File: src/rtl/ravenoc_pkg.sv
`default_nettype none
// ============================================================================
// Module   : ravenoc_pkg
// Brief    : Shared widths, flit/IRQ enums, CSR offsets and CSR bus structs.
// Revision : 1.0
// ============================================================================
package ravenoc_pkg;

  localparam int XWidth      = 4;
  localparam int YWidth      = 4;
  localparam int FlitTpWidth = 2;
  localparam int PktWidth    = 8;

  localparam logic [31:0] RavenocLabel = 32'h5241_564E;

  typedef enum logic [FlitTpWidth-1:0] {
    HEAD_FLIT = 2'b00,
    BODY_FLIT = 2'b01,
    TAIL_FLIT = 2'b10
  } flit_type_t;

  typedef enum logic [2:0] {
    IRQ_MODE_EMPTY      = 3'd0,
    IRQ_MODE_FULL       = 3'd1,
    IRQ_MODE_THRESH     = 3'd2,
    IRQ_MODE_HEAD_PULSE = 3'd3,
    IRQ_MODE_TIMEOUT    = 3'd4
  } irq_mode_t;

  // Global register offsets relative to the CSR window base
  localparam logic [15:0] c_csr_version    = 16'h0000;
  localparam logic [15:0] c_csr_x_id       = 16'h0004;
  localparam logic [15:0] c_csr_y_id       = 16'h0008;
  localparam logic [15:0] c_csr_irq_status = 16'h000C;
  localparam logic [15:0] c_csr_pending    = 16'h0010;
  localparam logic [15:0] c_csr_glb_en     = 16'h0014;
  localparam logic [15:0] c_csr_wr_full    = 16'h0018;
  localparam logic [15:0] c_csr_vc_base    = 16'h0040;

  // Register offsets inside each 16-byte per-VC block
  localparam logic [3:0] c_vc_mode     = 4'h0;
  localparam logic [3:0] c_vc_mask     = 4'h4;
  localparam logic [3:0] c_vc_thresh   = 4'h8;
  localparam logic [3:0] c_vc_pkt_size = 4'hC;

  typedef struct packed {
    logic        valid;
    logic        wr;
    logic [15:0] addr;
    logic [31:0] wdata;
  } csr_req_t;

  typedef struct packed {
    logic        valid;
    logic        error;
    logic [31:0] rdata;
  } csr_resp_t;

endpackage
`default_nettype wire

File: src/rtl/noc_csr_vc_irq.sv
`default_nettype none
// ============================================================================
// Module   : noc_csr_vc_irq
// Brief    : One virtual channel's IRQ mode registers, head-flit pending flag,
//            occupancy timeout counter and registered interrupt.
// Revision : 1.0
// ============================================================================
module noc_csr_vc_irq
  import ravenoc_pkg::*;
#(
  parameter int OCUP_WIDTH = 16,
  parameter int CNT_WIDTH  = 16
) (
  input  logic                   clk_axi,
  input  logic                   arst_axi,
  input  logic                   glb_en,
  input  logic                   mode_we,
  input  logic [2:0]             mode_wdata,
  input  logic                   mask_we,
  input  logic                   mask_wdata,
  input  logic                   thresh_we,
  input  logic [OCUP_WIDTH-1:0]  thresh_wdata,
  input  logic                   pend_clr,
  input  logic [FlitTpWidth-1:0] f_type,
  input  logic                   empty,
  input  logic                   full,
  input  logic [OCUP_WIDTH-1:0]  ocup,
  output logic [2:0]             mode,
  output logic                   mask,
  output logic [OCUP_WIDTH-1:0]  thresh,
  output logic                   pending,
  output logic                   irq
);

  localparam int c_cmp_width = (CNT_WIDTH > OCUP_WIDTH) ? CNT_WIDTH : OCUP_WIDTH;

  irq_mode_t              r_mode;
  logic                   r_mask;
  logic [OCUP_WIDTH-1:0]  r_thresh;
  logic                   r_pending;
  logic [CNT_WIDTH-1:0]   r_cnt;
  logic                   r_head_q;
  logic                   r_irq;

  logic                   w_head;
  logic                   w_head_rise;
  logic                   w_cond;
  logic [c_cmp_width-1:0] w_cnt_ext;
  logic [c_cmp_width-1:0] w_thresh_ext;

  assign w_head       = (f_type == HEAD_FLIT) && !empty;
  assign w_head_rise  = w_head && !r_head_q;
  assign w_cnt_ext    = c_cmp_width'(r_cnt);
  assign w_thresh_ext = c_cmp_width'(r_thresh);

  always_comb begin
    w_cond = 1'b0;
    case (r_mode)
      IRQ_MODE_EMPTY:      w_cond = !empty;
      IRQ_MODE_FULL:       w_cond = full;
      IRQ_MODE_THRESH:     w_cond = (ocup >= r_thresh);
      IRQ_MODE_HEAD_PULSE: w_cond = r_pending;
      IRQ_MODE_TIMEOUT:    w_cond = (w_cnt_ext >= w_thresh_ext) && !empty;
      default:             w_cond = 1'b0;
    endcase
  end

  always_ff @(posedge clk_axi or posedge arst_axi) begin
    if (arst_axi) begin
      r_mode    <= IRQ_MODE_EMPTY;
      r_mask    <= 1'b1;
      r_thresh  <= '0;
      r_pending <= 1'b0;
      r_cnt     <= '0;
      r_head_q  <= 1'b0;
      r_irq     <= 1'b0;
    end else begin
      if (mode_we) r_mode <= irq_mode_t'(mode_wdata);
      if (mask_we) r_mask <= mask_wdata;
      if (thresh_we) r_thresh <= thresh_wdata;
      // A new head edge beats any clear landing in the same cycle
      r_pending <= w_head_rise | (r_pending & ~(pend_clr | mode_we));
      if (mode_we || empty) begin
        r_cnt <= '0;
      end else if (!(&r_cnt)) begin
        r_cnt <= r_cnt + CNT_WIDTH'(1);
      end
      r_head_q <= w_head;
      r_irq    <= w_cond & r_mask & glb_en;
    end
  end

  assign mode    = r_mode;
  assign mask    = r_mask;
  assign thresh  = r_thresh;
  assign pending = r_pending;
  assign irq     = r_irq;

endmodule
`default_nettype wire

File: src/rtl/noc_csr_irq.sv
`default_nettype none
// ============================================================================
// Module   : noc_csr_irq
// Brief    : Router CSR window with one-cycle responses and per-VC interrupts.
// Revision : 1.0
// ============================================================================
module noc_csr_irq
  import ravenoc_pkg::*;
#(
  parameter int                NUM_VC      = 4,
  parameter logic [XWidth-1:0] ROUTER_X_ID = '0,
  parameter logic [YWidth-1:0] ROUTER_Y_ID = '0,
  parameter int                OCUP_WIDTH  = 16,
  parameter int                CNT_WIDTH   = 16,
  parameter logic [15:0]       BASE_ADDR   = 16'h1000
) (
  input  logic                          clk_axi,
  input  logic                          arst_axi,
  input  logic                          req_valid_i,
  input  logic                          req_wr_i,
  input  logic [15:0]                   req_addr_i,
  input  logic [31:0]                   req_wdata_i,
  output logic                          req_ready_o,
  output logic                          resp_valid_o,
  output logic                          resp_error_o,
  output logic [31:0]                   resp_rdata_o,
  input  logic [NUM_VC*FlitTpWidth-1:0] f_type_i,
  input  logic [NUM_VC-1:0]             empty_i,
  input  logic [NUM_VC-1:0]             full_i,
  input  logic [NUM_VC*OCUP_WIDTH-1:0]  ocup_i,
  input  logic [NUM_VC*PktWidth-1:0]    pkt_size_i,
  input  logic                          wr_full_i,
  output logic [NUM_VC-1:0]             irq_vcs_o,
  output logic                          irq_trig_o
);

  csr_req_t                           w_req;
  csr_resp_t                          r_resp;
  logic                               r_glb_en;

  logic [15:0]                        w_offset;
  logic [15:0]                        w_vc_rel;
  logic [11:0]                        w_vc_idx;
  logic [3:0]                         w_vc_reg;
  logic                               w_vc_region;
  logic [NUM_VC-1:0]                  w_vc_dec;

  logic                               w_err;
  logic [31:0]                        w_rdata;
  logic                               w_glb_en_we;
  logic [NUM_VC-1:0]                  w_pend_clr;
  logic [NUM_VC-1:0]                  w_mode_we;
  logic [NUM_VC-1:0]                  w_mask_we;
  logic [NUM_VC-1:0]                  w_thresh_we;

  logic [NUM_VC-1:0][2:0]             w_mode;
  logic [NUM_VC-1:0]                  w_mask;
  logic [NUM_VC-1:0][OCUP_WIDTH-1:0]  w_thresh;
  logic [NUM_VC-1:0]                  w_pending;
  logic [NUM_VC-1:0]                  w_irq;

  assign w_req       = '{valid: req_valid_i, wr: req_wr_i, addr: req_addr_i, wdata: req_wdata_i};
  assign w_offset    = w_req.addr - BASE_ADDR;
  assign w_vc_rel    = w_offset - c_csr_vc_base;
  assign w_vc_idx    = w_vc_rel[15:4];
  assign w_vc_reg    = w_vc_rel[3:0];
  assign w_vc_region = (w_offset >= c_csr_vc_base);

  always_comb begin
    for (int i = 0; i < NUM_VC; i++) begin
      w_vc_dec[i] = w_vc_region && (w_vc_idx == 12'(i));
    end
  end

  // Address decode: read mux, write strobes and error flag for this cycle's request
  always_comb begin
    w_err       = 1'b0;
    w_rdata     = '0;
    w_glb_en_we = 1'b0;
    w_pend_clr  = '0;
    w_mode_we   = '0;
    w_mask_we   = '0;
    w_thresh_we = '0;
    if (w_req.valid) begin
      if (w_vc_region) begin
        w_err = ~|w_vc_dec;
        for (int i = 0; i < NUM_VC; i++) begin
          if (w_vc_dec[i]) begin
            case (w_vc_reg)
              c_vc_mode: begin
                if (w_req.wr) begin
                  if (w_req.wdata > 32'(IRQ_MODE_TIMEOUT)) w_err = 1'b1;
                  else                                     w_mode_we[i] = 1'b1;
                end else begin
                  w_rdata[2:0] = w_mode[i];
                end
              end
              c_vc_mask: begin
                if (w_req.wr) w_mask_we[i] = 1'b1;
                else          w_rdata[0]   = w_mask[i];
              end
              c_vc_thresh: begin
                if (w_req.wr) w_thresh_we[i]           = 1'b1;
                else          w_rdata[OCUP_WIDTH-1:0] = w_thresh[i];
              end
              c_vc_pkt_size: begin
                if (w_req.wr) w_err                 = 1'b1;
                else          w_rdata[PktWidth-1:0] = pkt_size_i[i*PktWidth +: PktWidth];
              end
              default: w_err = 1'b1;
            endcase
          end
        end
      end else begin
        case (w_offset)
          c_csr_version: begin
            if (w_req.wr) w_err   = 1'b1;
            else          w_rdata = RavenocLabel;
          end
          c_csr_x_id: begin
            if (w_req.wr) w_err               = 1'b1;
            else          w_rdata[XWidth-1:0] = ROUTER_X_ID;
          end
          c_csr_y_id: begin
            if (w_req.wr) w_err               = 1'b1;
            else          w_rdata[YWidth-1:0] = ROUTER_Y_ID;
          end
          c_csr_irq_status: begin
            if (w_req.wr) w_err               = 1'b1;
            else          w_rdata[NUM_VC-1:0] = w_irq;
          end
          c_csr_pending: begin
            if (w_req.wr) w_pend_clr          = w_req.wdata[NUM_VC-1:0];
            else          w_rdata[NUM_VC-1:0] = w_pending;
          end
          c_csr_glb_en: begin
            if (w_req.wr) w_glb_en_we = 1'b1;
            else          w_rdata[0]  = r_glb_en;
          end
          c_csr_wr_full: begin
            if (w_req.wr) w_err      = 1'b1;
            else          w_rdata[0] = wr_full_i;
          end
          default: w_err = 1'b1;
        endcase
      end
      if (w_err) w_rdata = '0;
    end
  end

  always_ff @(posedge clk_axi or posedge arst_axi) begin
    if (arst_axi) begin
      r_resp   <= '0;
      r_glb_en <= 1'b1;
    end else begin
      r_resp.valid <= w_req.valid;
      r_resp.error <= w_req.valid & w_err;
      r_resp.rdata <= w_rdata;
      if (w_glb_en_we) r_glb_en <= w_req.wdata[0];
    end
  end

  for (genvar g = 0; g < NUM_VC; g++) begin : g_vc
    noc_csr_vc_irq #(
      .OCUP_WIDTH (OCUP_WIDTH),
      .CNT_WIDTH  (CNT_WIDTH)
    ) u_vc_irq (
      .clk_axi      (clk_axi),
      .arst_axi     (arst_axi),
      .glb_en       (r_glb_en),
      .mode_we      (w_mode_we[g]),
      .mode_wdata   (w_req.wdata[2:0]),
      .mask_we      (w_mask_we[g]),
      .mask_wdata   (w_req.wdata[0]),
      .thresh_we    (w_thresh_we[g]),
      .thresh_wdata (w_req.wdata[OCUP_WIDTH-1:0]),
      .pend_clr     (w_pend_clr[g]),
      .f_type       (f_type_i[g*FlitTpWidth +: FlitTpWidth]),
      .empty        (empty_i[g]),
      .full         (full_i[g]),
      .ocup         (ocup_i[g*OCUP_WIDTH +: OCUP_WIDTH]),
      .mode         (w_mode[g]),
      .mask         (w_mask[g]),
      .thresh       (w_thresh[g]),
      .pending      (w_pending[g]),
      .irq          (w_irq[g])
    );
  end

  assign req_ready_o  = 1'b1;
  assign resp_valid_o = r_resp.valid;
  assign resp_error_o = r_resp.error;
  assign resp_rdata_o = r_resp.rdata;
  assign irq_vcs_o    = w_irq;
  assign irq_trig_o   = |w_irq;

endmodule
`default_nettype wire
File: config.mk
export PLATFORM = ihp-sg13g2
export DESIGN_NAME = noc_csr_irq
export DESIGN_NICKNAME = d
export VERILOG_FILES = /design/src/rtl/ravenoc_pkg.sv /design/src/rtl/noc_csr_vc_irq.sv /design/src/rtl/noc_csr_irq.sv
export SDC_FILE = /design/constraint.sdc
export NUM_CORES = 1
export LEC_CHECK = 0
export BUFFER_PORTS_ARGS = -buffer_cell sg13g2_buf_4
export CAP_MARGIN = 20
export CORE_MARGIN = 20
export CORE_UTILIZATION = 32
export CTS_CLUSTER_DIAMETER = 80
export DETAILED_ROUTE_END_ITERATION = 12
export SYNTH_ARGS = -nofsm -noshare
export SYNTH_HDL_FRONTEND = slang
export SYNTH_HIERARCHICAL = 1
export SYNTH_SLANG_ARGS = --single-unit
File: constraint.sdc
create_clock -name clk_axi -period 2.3 [get_ports clk_axi]
set_clock_uncertainty 0.15 [all_clocks]
set_input_delay 0 -clock clk_axi [delete_from_list [all_inputs] [get_ports clk_axi]]
set_output_delay 0 -clock clk_axi [all_outputs]
set_load 0.01 [all_outputs]
======== Word-level counts from Yosys, hierarchy flattened ========
Index checks and enable logic that the tools add are counted.
operators by class
  bitwise operators ....................... 25
  reduce and logical (&&, ||, !) cells .... 49
  equal/unequal tests ..................... 32
  $add $sub $neg .......................... 6
  order comparisons ....................... 10
  muxes and demuxes ....................... 117
operators by type and width
  kind                                                             count
  2-to-1 mux 16 bit                                                20
  >= comparator 16 bit                                             8
  adder 16 x 1 -> 16 bit (second input constant)                   4
  2-to-1 mux 32 bit                                                2
  2-to-1 mux 8 bit                                                 8
  AND reduction 16 bit                                             4
  equality test 16 x 5 -> 1 bit (second input constant)            3
  2-to-1 mux 4 bit                                                 12
  2-to-1 mux 1 bit                                                 46
  case mux 5 bit (2 select lines)                                  4
  equality test 16 x 4 -> 1 bit (second input constant)            2
  greater-than comparator 32 x 3 -> 1 bit (second input constant)  1
  2-to-1 mux 31 bit                                                1
  2-to-1 mux 28 bit                                                1
  case mux 1 bit (5 select lines)                                  5
  equality test 12 x 2 -> 1 bit (second input constant)            2
  equality test 3 x 2 -> 1 bit (second input constant)             8
  case mux 2 bit (3 select lines)                                  4
  equality test 16 x 3 -> 1 bit (second input constant)            1
  >= comparator 16 x 7 -> 1 bit (second input constant)            1
  logical AND 1 bit                                                16
  zero test 16 bit                                                 1
  case mux 1 bit (4 select lines)                                  4
  subtractor 16 x 13 -> 16 bit (second input constant)             1
  other kinds (23)                                                 80
storage, ports and cells
  bits in registers ....................... 191

======== Logic depth before layout (Yosys ltp) ========
Gate-level depths: netlist of the first run.
  depth after elaboration ................. 26
  gate-level depth with buffers ........... 11

======== By module ========
The synthesis of the first run kept the hierarchy.
by module, submodules not included
  module                                 area each (um^2)  times used  cells an instance
  noc_csr_vc_irq (g_vc[0].u_vc_irq ...)  4105.8            3           259
  noc_csr_vc_irq (g_vc[3].u_vc_irq)      4076.7            1           248
  noc_csr_irq                            3655.6            1           238

======== Worst setup path before layout of the first run ========
Ideal clock, no wire load.
  path kind ............................... input-to-reg
  start ................................... input req_addr_i[8]
  end ..................................... register g_vc[3].u_vc_irq.r_cnt[1]
  slack ................................... 0.532 ns
  arrival ................................. 1.492 ns
  cell stages on the path ................. 10
  required time ........................... 2.024 ns
  buffers on the path ..................... 2
  cells stage by stage .................... or4_1 > nor4_2 > nand2_2 > nor3_1 > or2_1 > buf_1 > nor2_1 > nand4_1 > buf_4 > o21ai_1
between the ends
  word-level cells in the longest chain between the ends .. 9
  elaborated cells on any way between the ends .. 11
  those cells by class .................... add/sub: 2; order compare: 1; eq/ne: 2; mux: 4; reduce/logical: 2
ends and longest elaborated chain
  what                                                                          line                  text
  start: declaration                                                            noc_csr_irq.sv:21     input logic [15:0] req_addr_i,
  subtractor 16 x 13 -> 16 bit *                                                noc_csr_irq.sv:63     assign w_offset = w_req.addr - BASE_ADDR;
  subtractor 16 x 7 -> 16 bit                                                   noc_csr_irq.sv:64     assign w_vc_rel = w_offset - c_csr_vc_base;
  equality test 12 x 2 -> 1 bit                                                 noc_csr_irq.sv:71     w_vc_dec[i] = w_vc_region && (w_vc_idx == 12'(i));
  logical AND 1 bit                                                             noc_csr_irq.sv:71
  2-to-1 mux 1 bit                                                              noc_csr_irq.sv:88     if (w_vc_dec[i]) begin
  2-to-1 mux 4 bit *                                                            noc_csr_irq.sv:85     if (w_vc_region) begin
  2-to-1 mux 4 bit *                                                            noc_csr_irq.sv:84     if (w_req.valid) begin
  via w_mode_we[3]                                                              noc_csr_irq.sv:52     logic [NUM_VC-1:0] w_mode_we;
  logical OR 1 bit *                                                            noc_csr_vc_irq.sv:83  if (mode_we || empty) begin
  != test 2 x 1 -> 1 bit (no source line) or 2-to-1 mux 16 bit (tied branches)  -
  end signal: assignment                                                        noc_csr_vc_irq.sv:86  r_cnt <= r_cnt + CNT_WIDTH'(1);
  end: declaration                                                              noc_csr_vc_irq.sv:41  logic [CNT_WIDTH-1:0] r_cnt;
The timed path passes the listed nets; every way through them passes the cells marked *.
A chain may end at the register's enable or synchronous reset.

======== Worst setup path in the final report of the first run ========
  start ................................... register g_vc[0].u_vc_irq.r_thresh[9]
  end ..................................... register g_vc[0].u_vc_irq.r_irq
between the ends
  word-level cells in the longest chain between the ends .. 5
  elaborated cells on any way between the ends .. 6
  those cells by class .................... order compare: 2; mux: 1; bitwise: 2; reduce/logical: 1
ends and longest elaborated chain
  what                               line                  text
  start: declaration                 noc_csr_vc_irq.sv:39  logic [OCUP_WIDTH-1:0] r_thresh;
  start signal: assignment           noc_csr_vc_irq.sv:80  if (thresh_we) r_thresh <= thresh_wdata;
  >= comparator 16 bit               noc_csr_vc_irq.sv:63  IRQ_MODE_TIMEOUT: w_cond = (w_cnt_ext >= w_thresh_ext) && !empty;
  logical AND 1 bit                  noc_csr_vc_irq.sv:63
  case mux 1 bit (5 select lines) *  noc_csr_vc_irq.sv:58  case (r_mode)
  bitwise AND 1 bit * (2 in a row)   noc_csr_vc_irq.sv:89  r_irq <= w_cond & r_mask & glb_en;
  end signal: assignment             noc_csr_vc_irq.sv:89
  end: declaration                   noc_csr_vc_irq.sv:43  logic r_irq;
Mark *: on every way between the ends. The rest lies on a longest branch, timed or not.

==> impl_metrics.env, run 1 <==
export IMPL_worstPathCellList="inv_1, a22oi_1, dlygate4sd3_1, or4_1, dlygate4sd3_1, a21o_1, dlygate4sd3_1, a22oi_1"
export IMPL_cpMostUsedCell="dlygate4sd3_1"
export IMPL_vias=10772
export IMPL_drtIter0Drc=681
export IMPL_fin_util=0.4304
export IMPL_ys_types=40
export IMPL_violations="negative hold slack, max-fanout violations"
export IMPL_grt_first_pass_wirelength_um=82600
export IMPL_path_delay_family="buffers and inverters"
export IMPL_drc=0
export IMPL_die_h_um=290.3
export IMPL_path_class="reg -> reg"
export IMPL_reg2reg_slack_ns=0.07
export IMPL_maxSlewHeadroom=0.8143
export IMPL_place_gp_congestion=0.5433
export IMPL_yosys_warnings=7
export IMPL_wl_metal4_um=2777
export IMPL_regArea_mm2=0.008631
export IMPL_wl_per_cell_um=34.05
export IMPL_path_max_fanout=5
export IMPL_clkTransAtPathRegs_ns=0.03
export IMPL_synth_comb_area_leader="simple AND/OR/NAND/NOR gates"
export IMPL_power_frac_clock=0.398
export IMPL_cts_root_buf="buf_8"
export IMPL_final_net_count=1821
export IMPL_metal2_length_um=28700
export IMPL_syn_instance_count=1263
export IMPL_yosysTopAreaCell="dfrbpq_1"
export IMPL_comb_power_share=0.074
export IMPL_die_area_mm2=0.08429
export IMPL_intPower_mw=6.531
export IMPL_fanout_violations=1
export IMPL_htree_num_levels=5
export IMPL_final_layout_size_suffix_gt1_frac=0.1677
export IMPL_n_tap_cell=0
export IMPL_track_usage=0.08673
export IMPL_ant_nets=0
export IMPL_worstPathRequired_ns=2.39
export IMPL_ys_seq_area_frac=0.4300
export IMPL_setup_violations=0
export IMPL_rows=65
export IMPL_synthMuxAreaShare=0.1044
export IMPL_antenna_found_initial=0
export IMPL_synthTopCellsByCount="dfrbpq_1 (176), o21ai_1 (106), inv_1 (99), nor2_1 (99), nand2b_1 (98)"
export IMPL_syn_cell_area_mm2=0.02005
export IMPL_fin_ws_ns=0.07434
export IMPL_worstMarginPinSlew_ns=0.4655
export IMPL_slew_violations=0
export IMPL_hold_viol_final=1
export IMPL_cp_slowest_cell="dlygate4sd3_1"
export IMPL_synth_most_common_cell="dfrbpq_1"
export IMPL_start_util=0.3263
export IMPL_clockBufferDepth=3
export IMPL_synthTopCellsByArea="dfrbpq_1 (43%), mux2_1 (6.2%), o21ai_1 (4.8%)"
export IMPL_cp_arrival_ns=2.31
export IMPL_critPathLaunchType="flip-flop"
export IMPL_swShare=0.1655
export IMPL_placeableCoreArea_mm2=0.06144
export IMPL_nFillCells=3649
export IMPL_ios=205
export IMPL_r2r_cells=8
export IMPL_io_buffers=192
export IMPL_max_stage_delay_ns=0.39
export IMPL_finalCritPeriodShare=0.9677
export IMPL_cap_viol_max_count=0
export IMPL_seq_power_share=0.527
export IMPL_vdd_ir_drop_worst_mv=15.70
export IMPL_syn_area_per_cell_um2=15.88
export IMPL_hold_class="in -> reg"
export IMPL_grt_pass1_vias=10769
export IMPL_min_period_ns=2.226
export IMPL_p_leak_nw=2382
export IMPL_pre_cts_slack_ns=0.2199
export IMPL_fmax_mhz=449.3
export IMPL_critPathCaptureType="flip-flop"
export IMPL_via_per_inst=6.450
export IMPL_synthFlopType="dfrbpq_1"
export IMPL_r2r_end="g_vc[0].u_vc_irq/irq$_DFF_PP0_"
export IMPL_grt_ovfl_total=0
export IMPL_synth_top_cell_area_share=0.4300
export IMPL_drt_total_wl_um=56870
export IMPL_ys_seq_elements=176
export IMPL_crit_buf_inv=4
export IMPL_rsz0062_at_grt="no"
export IMPL_dr_pass1_iters=5
export IMPL_status="finished with violations"
export IMPL_multi_input_area_mm2=0.01052
export IMPL_cts_tree="built"
export IMPL_startpoint="g_vc[0].u_vc_irq/thresh[9]$_DFFE_PP0P_"
export IMPL_cts_buffers=49
export IMPL_grt_start_max_net_pins=17
export IMPL_setup_tns_ns=0
export IMPL_synth_xor_area_frac=0.04344
export IMPL_reg2reg_from="g_vc[0].u_vc_irq/thresh[9]$_DFFE_PP0P_"
export IMPL_worst_hold_path_num_cells=6
export IMPL_power_switching_mw=1.296
export IMPL_wl_metal3_um=25380
export IMPL_hold_ws_ns=-0.005150
export IMPL_hpwl_um=46320
export IMPL_clock_latency_ns=0.38
export IMPL_synth_simple_area_share=0.2643
export IMPL_synth_compound_area_share=0.1126
export IMPL_area_growth_pct=31.91
export IMPL_antenna_cells=0
export IMPL_worstHoldStart="ocup_i[47]"
export IMPL_die_width_um=290.3
export IMPL_powerDensity_mw_per_mm2=296.0
export IMPL_cts_sinks=176
export IMPL_hold_end="g_vc[2].u_vc_irq/irq$_DFF_PP0_"
-- sequential cells by signal, indices dropped and copies added, names as in the netlist, 4 cells and up --
name and cells:
g_vc.u_vc_irq/r_cnt 64, g_vc.u_vc_irq/thresh 64, resp_rdata_o 17, g_vc.u_vc_irq/mode 12, g_vc.u_vc_irq/irq 4, g_vc.u_vc_irq/mask 4, g_vc.u_vc_irq/pending 4, g_vc.u_vc_irq/r_head_q 4
-- worst max-delay path by stage --
stage | endpoint | slack [ns] | depth (start not counted)
4_1_cts | g_vc[2].u_vc_irq/irq$_DFF_PP0_ | 0.03 | 9
3_5_place_dp | g_vc[3].u_vc_irq/r_cnt[5]$_DFFE_PP0P_ | 0.22 | 11
2_1_floorplan | g_vc[3].u_vc_irq/r_cnt[1]$_DFFE_PP0P_ | 0.53 | 10
3_3_place_gp | g_vc[3].u_vc_irq/r_cnt[10]$_DFFE_PP0P_ | 0.35 | 11
6_report | g_vc[0].u_vc_irq/irq$_DFF_PP0_ | 0.07 | 8
5_1_grt | g_vc[0].u_vc_irq/irq$_DFF_PP0_ | 0.003 | 8
-- power by group through the flow --
stage	clock network [mW]	logic (mW)	registers, mW
2_1_floorplan	0	0.220	4.16
3_3_place_gp	0	0.478	4.16
3_5_place_dp	0	0.483	4.16
4_1_cts	3.12	0.576	4.13
5_1_grt	3.26	0.622	4.13
6_report	3.12	0.582	4.13
-- layout by cell type (no fill, tap or decap), types with 29 or more instances in the layout --
master and count:
xnor2_1 45, o21ai_1 106, nor3_1 46, nor2_1 99
dlygate4sd3_1 103, a21oi_1 48, nand2_1 70, a22oi_1 29
nand2b_1 98, a221oi_1 35, buf_1 78, dfrbpq_1 171
nor2b_1 70, inv_1 115, mux2_1 68, buf_4 192
buf_8 34, nand3_1 48
-- metrics by stage --
| step | cells | hold WS, ns | total power [mW] | cell area (µm²) |
|---|---|---|---|---|
| floorplan | 1273 | -0.1178 | 4.379 | 20120 |
| global placement | 1498 | -0.03092 | 4.640 | 23140 |
| detailed placement | 1498 | -0.03166 | 4.645 | 23140 |
| CTS | 1664 | 0.00001299 | 7.826 | 26380 |
| global route | 1670 | 0.01119 | 8.011 | 26450 |
| finish | 1670 | -0.005150 | 7.829 | 26450 |
-- what timing repair did --
action,4_1_cts,5_1_grt
hold buffers,101,3
endpoints found under the setup margin,0,5
setup buffers,0,4
resized for setup,0,5
hold endpoints to repair,183,1
-- worst min-delay path, cell delays in order --
cell	delay [ns]
buf_4	0.07
inv_1	0.04
o21ai_1	0.09
nor3_1	0.04
a21o_1	0.11
a22oi_1	0.09
-- layer usage --
metal | GRT usage | share of wire
Metal2 | 0.2121 | 0.50
Metal3 | 0.1396 | 0.45
Metal4 | 0.002845 | 0.049
Metal5 | 0 | 0.00030
-- logic make-up after synthesis --
logic type | count (synthesis)
other cells | 2
xor+xnor | 60
mux | 92
buf+inv | 143
flops | 176
simple gates | 569
compound gates | 221
-- final cells by class --
class                           instances  area share
Inverter                               99     0.02037
Sequential cell                       176      0.3263
Timing Repair Buffer                  376      0.1919
Clock buffer                           49     0.05687
Tie cell                               12    0.003293
Multi-Input combinational cell        942      0.3979
Clock inverter                         16    0.003293
Power figures use the tool's default switching activity.
==> inputs of run 2 (changes only) <==
PLACE_DENSITY = 0.6   (was default)
==> run 2 against run 1 <==
Largest cell class unchanged. Critical path type unchanged. Sequential power hardly changed. The flow finishes with violations (max-fanout violations). Global-route usage about the same. Total power shrank 0.22%. Maximum frequency is 0.14% higher.
==> impl_metrics.env, run 2 (synthesis results as in run 1) <==
export IMPL_cp_arrival_ns=2.31
export IMPL_io_buffers=192
export IMPL_htree_num_levels=5
export IMPL_critPathCaptureType="flip-flop"
export IMPL_r2r_end="g_vc[2].u_vc_irq/irq$_DFF_PP0_"
export IMPL_cts_sinks=176
export IMPL_antenna_cells=0
export IMPL_slew_violations=0
export IMPL_reg2reg_from="g_vc[2].u_vc_irq/thresh[11]$_DFFE_PP0P_"
export IMPL_violations="max-fanout violations"
export IMPL_clkTransAtPathRegs_ns=0.03
export IMPL_drtIter0Drc=561
export IMPL_critPathLaunchType="flip-flop"
export IMPL_clockBufferDepth=3
export IMPL_place_area_mm2=0.02318
export IMPL_worstHoldStart="req_addr_i[13]"
export IMPL_wl_per_cell_um=34.04
export IMPL_grt_ovfl_total=0
export IMPL_metal2_length_um=29450
export IMPL_wl_metal4_um=1883
export IMPL_path_max_fanout=7
export IMPL_final_common_cell="buf_4"
export IMPL_ant_nets=0
export IMPL_vias=10640
export IMPL_finalCritPeriodShare=0.9663
export IMPL_setup_tns_ns=0
export IMPL_ios=205
export IMPL_nFillCells=3715
export IMPL_worstPathRequired_ns=2.39
export IMPL_antenna_found_initial=0
export IMPL_grt_start_max_net_pins=17
export IMPL_via_per_inst=6.356
export IMPL_cap_viol_max_count=0
export IMPL_design_area_mm2=0.02650
export IMPL_n_tap_cell=0
export IMPL_fanout_violations=1
export IMPL_placeableCoreArea_mm2=0.06144
export IMPL_max_stage_delay_ns=0.38
export IMPL_place_gp_congestion=0.5461
export IMPL_vdd_ir_drop_worst_mv=6.363
export IMPL_p_leak_nw=2363
export IMPL_area_growth_pct=32.15
export IMPL_hold_end="g_vc[3].u_vc_irq/thresh[2]$_DFFE_PP0P_"
export IMPL_min_period_ns=2.223
export IMPL_start_util=0.3263
export IMPL_hold_class="in -> reg"
export IMPL_cpMostUsedCell="dlygate4sd3_1"
export IMPL_cts_root_buf="buf_8"
export IMPL_pre_cts_slack_ns=0.2607
export IMPL_status="finished with violations"
export IMPL_hpwl_um=46840
export IMPL_hold_viol_final=0
export IMPL_worstMarginPinSlew_ns=0.3992
export IMPL_path_delay_family="buffers and inverters"
export IMPL_maxSlewHeadroom=0.8408
export IMPL_die_area_mm2=0.08429
export IMPL_grt_first_pass_wirelength_um=82830
export IMPL_cts_tree="built"
export IMPL_final_cell_mix="buf_4 (192), dfrbpq_1 (175), inv_1 (114), o21ai_1 (106), dlygate4sd3_1 (104)"
export IMPL_worst_hold_path_num_cells=6
export IMPL_wl_metal3_um=25580
export IMPL_place_inst=1503
export IMPL_crit_buf_inv=3
export IMPL_grt_pass1_vias=10731
export IMPL_rows=65
export IMPL_fin_util=0.4312
export IMPL_fin_ws_ns=0.07748
export IMPL_cts_buffers=49
export IMPL_path_class="reg -> reg"
export IMPL_die_h_um=290.3
export IMPL_powerDensity_mw_per_mm2=294.8
export IMPL_cp_slowest_cell="dlygate4sd3_1"
export IMPL_final_layout_size_suffix_gt1_frac=0.1691
export IMPL_fmax_mhz=449.9
export IMPL_dr_pass1_iters=4
export IMPL_track_usage=0.08718
export IMPL_drt_total_wl_um=56980
export IMPL_final_net_count=1825
export IMPL_worstPathCellList="nand2b_1, o21ai_1, a22oi_1, dlygate4sd3_1, or4_1, dlygate4sd3_1, a21o_1, dlygate4sd3_1, a22oi_1"
export IMPL_setup_violations=0
export IMPL_finalNonFillerCells=1674
export IMPL_clock_latency_ns=0.37
export IMPL_reg2reg_slack_ns=0.08
export IMPL_rsz0062_at_grt="yes"
export IMPL_drc=0
export IMPL_die_width_um=290.3
export IMPL_r2r_cells=9
run 2: changes by cell type in the layout (fill, tap and decap cells not counted):
cell           before  now
buf_1              78   76
buf_2               2    7
dfrbpq_1          171  175
dfrbpq_2            5    1
dlygate4sd3_1     103  104
inv_1             115  114
inv_2               0    1
nor3_1             46   45
nor3_2              8    9
run 2: tightest hold or removal path, cell delays in order:
cell and delay (ns):
buf_4 0.06, nand2b_1 0.08, nor4_2 0.08, nand2_2 0.07
nor3_2 0.08, mux2_1 0.11
run 2: repair_timing:
action / 4_1_cts / 5_1_grt
setup buffers: 0 / 2
endpoints found under the setup margin: 0 / 3
hold endpoints to repair: 188 / 0
hold buffers: 104 / 0
resized for setup: 0 / 3
run 2: worst max path at each step:
| stage | startpoint | endpoint | slack, ns | cells past startpoint |
|---|---|---|---|---|
| global placement | req_wdata_i[12] | g_vc[3].u_vc_irq/r_cnt[3]$_DFFE_PP0P_ | 0.33 | 10 |
| global route | g_vc[2].u_vc_irq/thresh[11]$_DFFE_PP0P_ | g_vc[2].u_vc_irq/irq$_DFF_PP0_ | -0.006 | 9 |
| floorplan | req_addr_i[8] | g_vc[3].u_vc_irq/r_cnt[1]$_DFFE_PP0P_ | 0.53 | 10 |
| finish | g_vc[2].u_vc_irq/thresh[11]$_DFFE_PP0P_ | g_vc[2].u_vc_irq/irq$_DFF_PP0_ | 0.08 | 9 |
| detailed placement | req_wdata_i[12] | g_vc[3].u_vc_irq/r_cnt[1]$_DFFE_PP0P_ | 0.26 | 10 |
| CTS | g_vc[2].u_vc_irq/thresh[11]$_DFFE_PP0P_ | g_vc[2].u_vc_irq/irq$_DFF_PP0_ | 0.03 | 9 |
run 2: power by group:
group	internal (mW)	total, mW	switching (mW)
registers	4.11	4.13	0.0175
logic	0.338	0.584	0.245
clock network	2.08	3.10	1.01
total	6.53	7.81	1.28
run 2: through the flow:
stage / power, mW / hold WS (ns)
6_report: 7.812 / 0.01518
5_1_grt: 7.986 / 0.0006281
4_1_cts: 7.809 / 0.001393
3_5_place_dp: 4.645 / -0.03176
3_3_place_gp: 4.640 / -0.03345
2_1_floorplan: 4.379 / -0.1178
run 2: final cells by class:
cell class	instances	area, µm²	area share
repair buffers	380	5124	0.1934
clock buffers	49	1504	0.05677
multi-input cells	942	10530	0.3974
inverters	99	540.7	0.02041
clock inverters	16	87.09	0.003287
flip-flops and latches	176	8624	0.3255
tie cells	12	87.09	0.003287
run 2: metal layers:
metal	vias up	global-route usage	part of all wire
Metal5	-	0	0.0012
Metal2	4941	0.2117	0.52
Metal1	5411	-	-
Metal4	8	0.001727	0.033
Metal3	280	0.1424	0.45
==> inputs of run 3 (changes only) <==
HOLD_SLACK_MARGIN = 0.02   (was default)
==> run 3 against run 2 <==
The run still ends with max-fanout violations unresolved. Utilization rose by 0.45 points. Hold slack gained 0.015 ns. Flip-flop and latch count stayed put. Total power about the same. Critical path depth is 1 higher. First-iteration DRC count rose by 0.36%. Die area unchanged. Routed wire length rose by 0.37%. Final cell count increased by 1.1%. Non-clock buffer count increased by 18.
==> impl_metrics.env, run 3 (synthesis results as in run 1) <==
export IMPL_placeableCoreArea_mm2=0.06144
export IMPL_htree_num_levels=5
export IMPL_hold_class="in -> reg"
export IMPL_status="finished with violations"
export IMPL_clockBufferDepth=3
export IMPL_setup_tns_ns=0
export IMPL_cts_tree="built"
export IMPL_clkTransAtPathRegs_ns=0.03
export IMPL_cp_arrival_ns=2.33
export IMPL_place_gp_congestion=0.5461
export IMPL_start_util=0.3263
export IMPL_r2r_end="g_vc[2].u_vc_irq/irq$_DFF_PP0_"
export IMPL_final_layout_size_suffix_gt1_frac=0.1690
export IMPL_fin_ws_ns=0.07295
export IMPL_finalNonFillerCells=1692
export IMPL_grt_first_pass_wirelength_um=83120
export IMPL_cap_viol_max_count=0
export IMPL_grt_ovfl_total=0
export IMPL_violations="max-fanout violations"
export IMPL_fin_util=0.4358
export IMPL_hpwl_um=46840
export IMPL_vias=10696
export IMPL_drc=0
export IMPL_antenna_found_initial=0
export IMPL_final_net_count=1843
export IMPL_die_width_um=290.3
export IMPL_ios=205
export IMPL_track_usage=0.08746
export IMPL_ant_nets=0
export IMPL_critPathCaptureType="flip-flop"
export IMPL_worstHoldStart="ocup_i[18]"
export IMPL_die_h_um=290.3
export IMPL_place_inst=1503
export IMPL_worst_hold_path_num_cells=7
export IMPL_grt_start_max_net_pins=17
export IMPL_min_period_ns=2.227
export IMPL_via_per_inst=6.322
export IMPL_hold_viol_final=0
export IMPL_die_area_mm2=0.08429
export IMPL_rows=65
export IMPL_area_growth_pct=33.54
export IMPL_slew_violations=0
export IMPL_grt_pass1_vias=10786
export IMPL_clock_latency_ns=0.37
export IMPL_p_leak_nw=2351
export IMPL_io_buffers=192
export IMPL_cts_sinks=176
export IMPL_reg2reg_slack_ns=0.11
export IMPL_hold_ws_ns=0.03062
export IMPL_maxSlewHeadroom=0.8494
export IMPL_drt_total_wl_um=57190
export IMPL_finalCritPeriodShare=0.9683
export IMPL_path_class="in -> reg"
export IMPL_path_max_fanout=5
export IMPL_n_tap_cell=0
export IMPL_final_cell_mix="buf_4 (192), dfrbpq_1 (175), dlygate4sd3_1 (118), inv_1 (114), o21ai_1 (106)"
export IMPL_cts_buffers=49
export IMPL_fmax_mhz=449.0
export IMPL_worstPathRequired_ns=2.40
export IMPL_powerDensity_mw_per_mm2=292.0
export IMPL_fanout_violations=1
export IMPL_drtIter0Drc=563
export IMPL_pre_cts_slack_ns=0.2607
export IMPL_final_common_cell="buf_4"
export IMPL_rsz0062_at_grt="no"
export IMPL_antenna_cells=0
export IMPL_wl_per_cell_um=33.80
export IMPL_r2r_cells=9
export IMPL_hold_end="g_vc[1].u_vc_irq/irq$_DFF_PP0_"
export IMPL_dr_pass1_iters=4
export IMPL_critPathLaunchType="input port"
export IMPL_reg2reg_from="g_vc[2].u_vc_irq/thresh[11]$_DFFE_PP0P_"
export IMPL_setup_violations=0
export IMPL_vdd_ir_drop_worst_mv=6.364
export IMPL_cts_root_buf="buf_8"
export IMPL_worstMarginPinSlew_ns=0.3777
[run 3: changes by cell type in the layout (fill, tap and decap cells not counted)]
cell           change
dlygate4sd3_1     +14
buf_1              +2
buf_2              +1
buf_8              +1
nor2_1             -1
nor2_2             +1
[run 3: worst max-delay path by stage]
stage	from	to	slack (ns)	cells past startpoint
after global placement	req_wdata_i[12]	g_vc[3].u_vc_irq/r_cnt[3]$_DFFE_PP0P_	0.33	10
after floorplan	req_addr_i[8]	g_vc[3].u_vc_irq/r_cnt[1]$_DFFE_PP0P_	0.53	10
final	req_wdata_i[12]	resp_error_o$_DFF_PP0_	0.07	10
after CTS	g_vc[2].u_vc_irq/thresh[11]$_DFFE_PP0P_	g_vc[2].u_vc_irq/irq$_DFF_PP0_	0.03	9
after global routing	g_vc[2].u_vc_irq/thresh[12]$_DFFE_PP0P_	g_vc[2].u_vc_irq/irq$_DFF_PP0_	0.008	8
after detailed placement	req_wdata_i[12]	g_vc[3].u_vc_irq/r_cnt[1]$_DFFE_PP0P_	0.26	10
[run 3: what timing repair did]
item / CTS / global route
resized for setup: 0 / 5
setup buffers: 0 / 6
setup endpoints to repair: 0 / 8
hold buffers: 118 / 0
hold endpoints to repair: 188 / 0
[run 3: area by class of cell]
cell class	instances	area, µm²
clock buffers	49	1504
clock inverters	16	87.09
fillers	3697	34670
inverters	99	540.7
multi-input cells	942	10530
flip-flops and latches	176	8624
tie cells	12	87.09
repair buffers	398	5400
[run 3: critical path, cell delays in order]
cell and delay, ns:
dlygate4sd3_1 0.37, buf_4 0.10, nor4_1 0.16, nand4_1 0.32, nor3_1 0.31, nor2b_1 0.11
o21ai_1 0.11, dlygate4sd3_1 0.39, a21oi_1 0.06, dlygate4sd3_1 0.39
[run 3: per-stage QoR]
| step | instance area (µm²) | total power, mW |
|---|---|---|
| 6_report | 26780 | 7.820 |
| 5_1_grt | 26780 | 7.997 |
| 4_1_cts | 26700 | 7.819 |
| 3_5_place_dp | 23180 | 4.645 |
| 3_3_place_gp | 23180 | 4.640 |
| 2_1_floorplan | 20120 | 4.379 |
[run 3: power by group]
part	total, mW	internal, mW	switching, mW
Combinational	0.594	0.347	0.246
Clock	3.10	2.08	1.01
Sequential	4.13	4.11	0.0175
Total	7.82	6.54	1.28
[run 3: metal layers]
layer   share of wire  wire length [µm]  track usage  vias up
Metal4          0.038              2183     0.001727        6
Metal5        0.00031                18            0        -
Metal1              -                 -            -     5445
Metal2           0.51             29210       0.2125     4976
Metal3           0.45             25780       0.1428      269
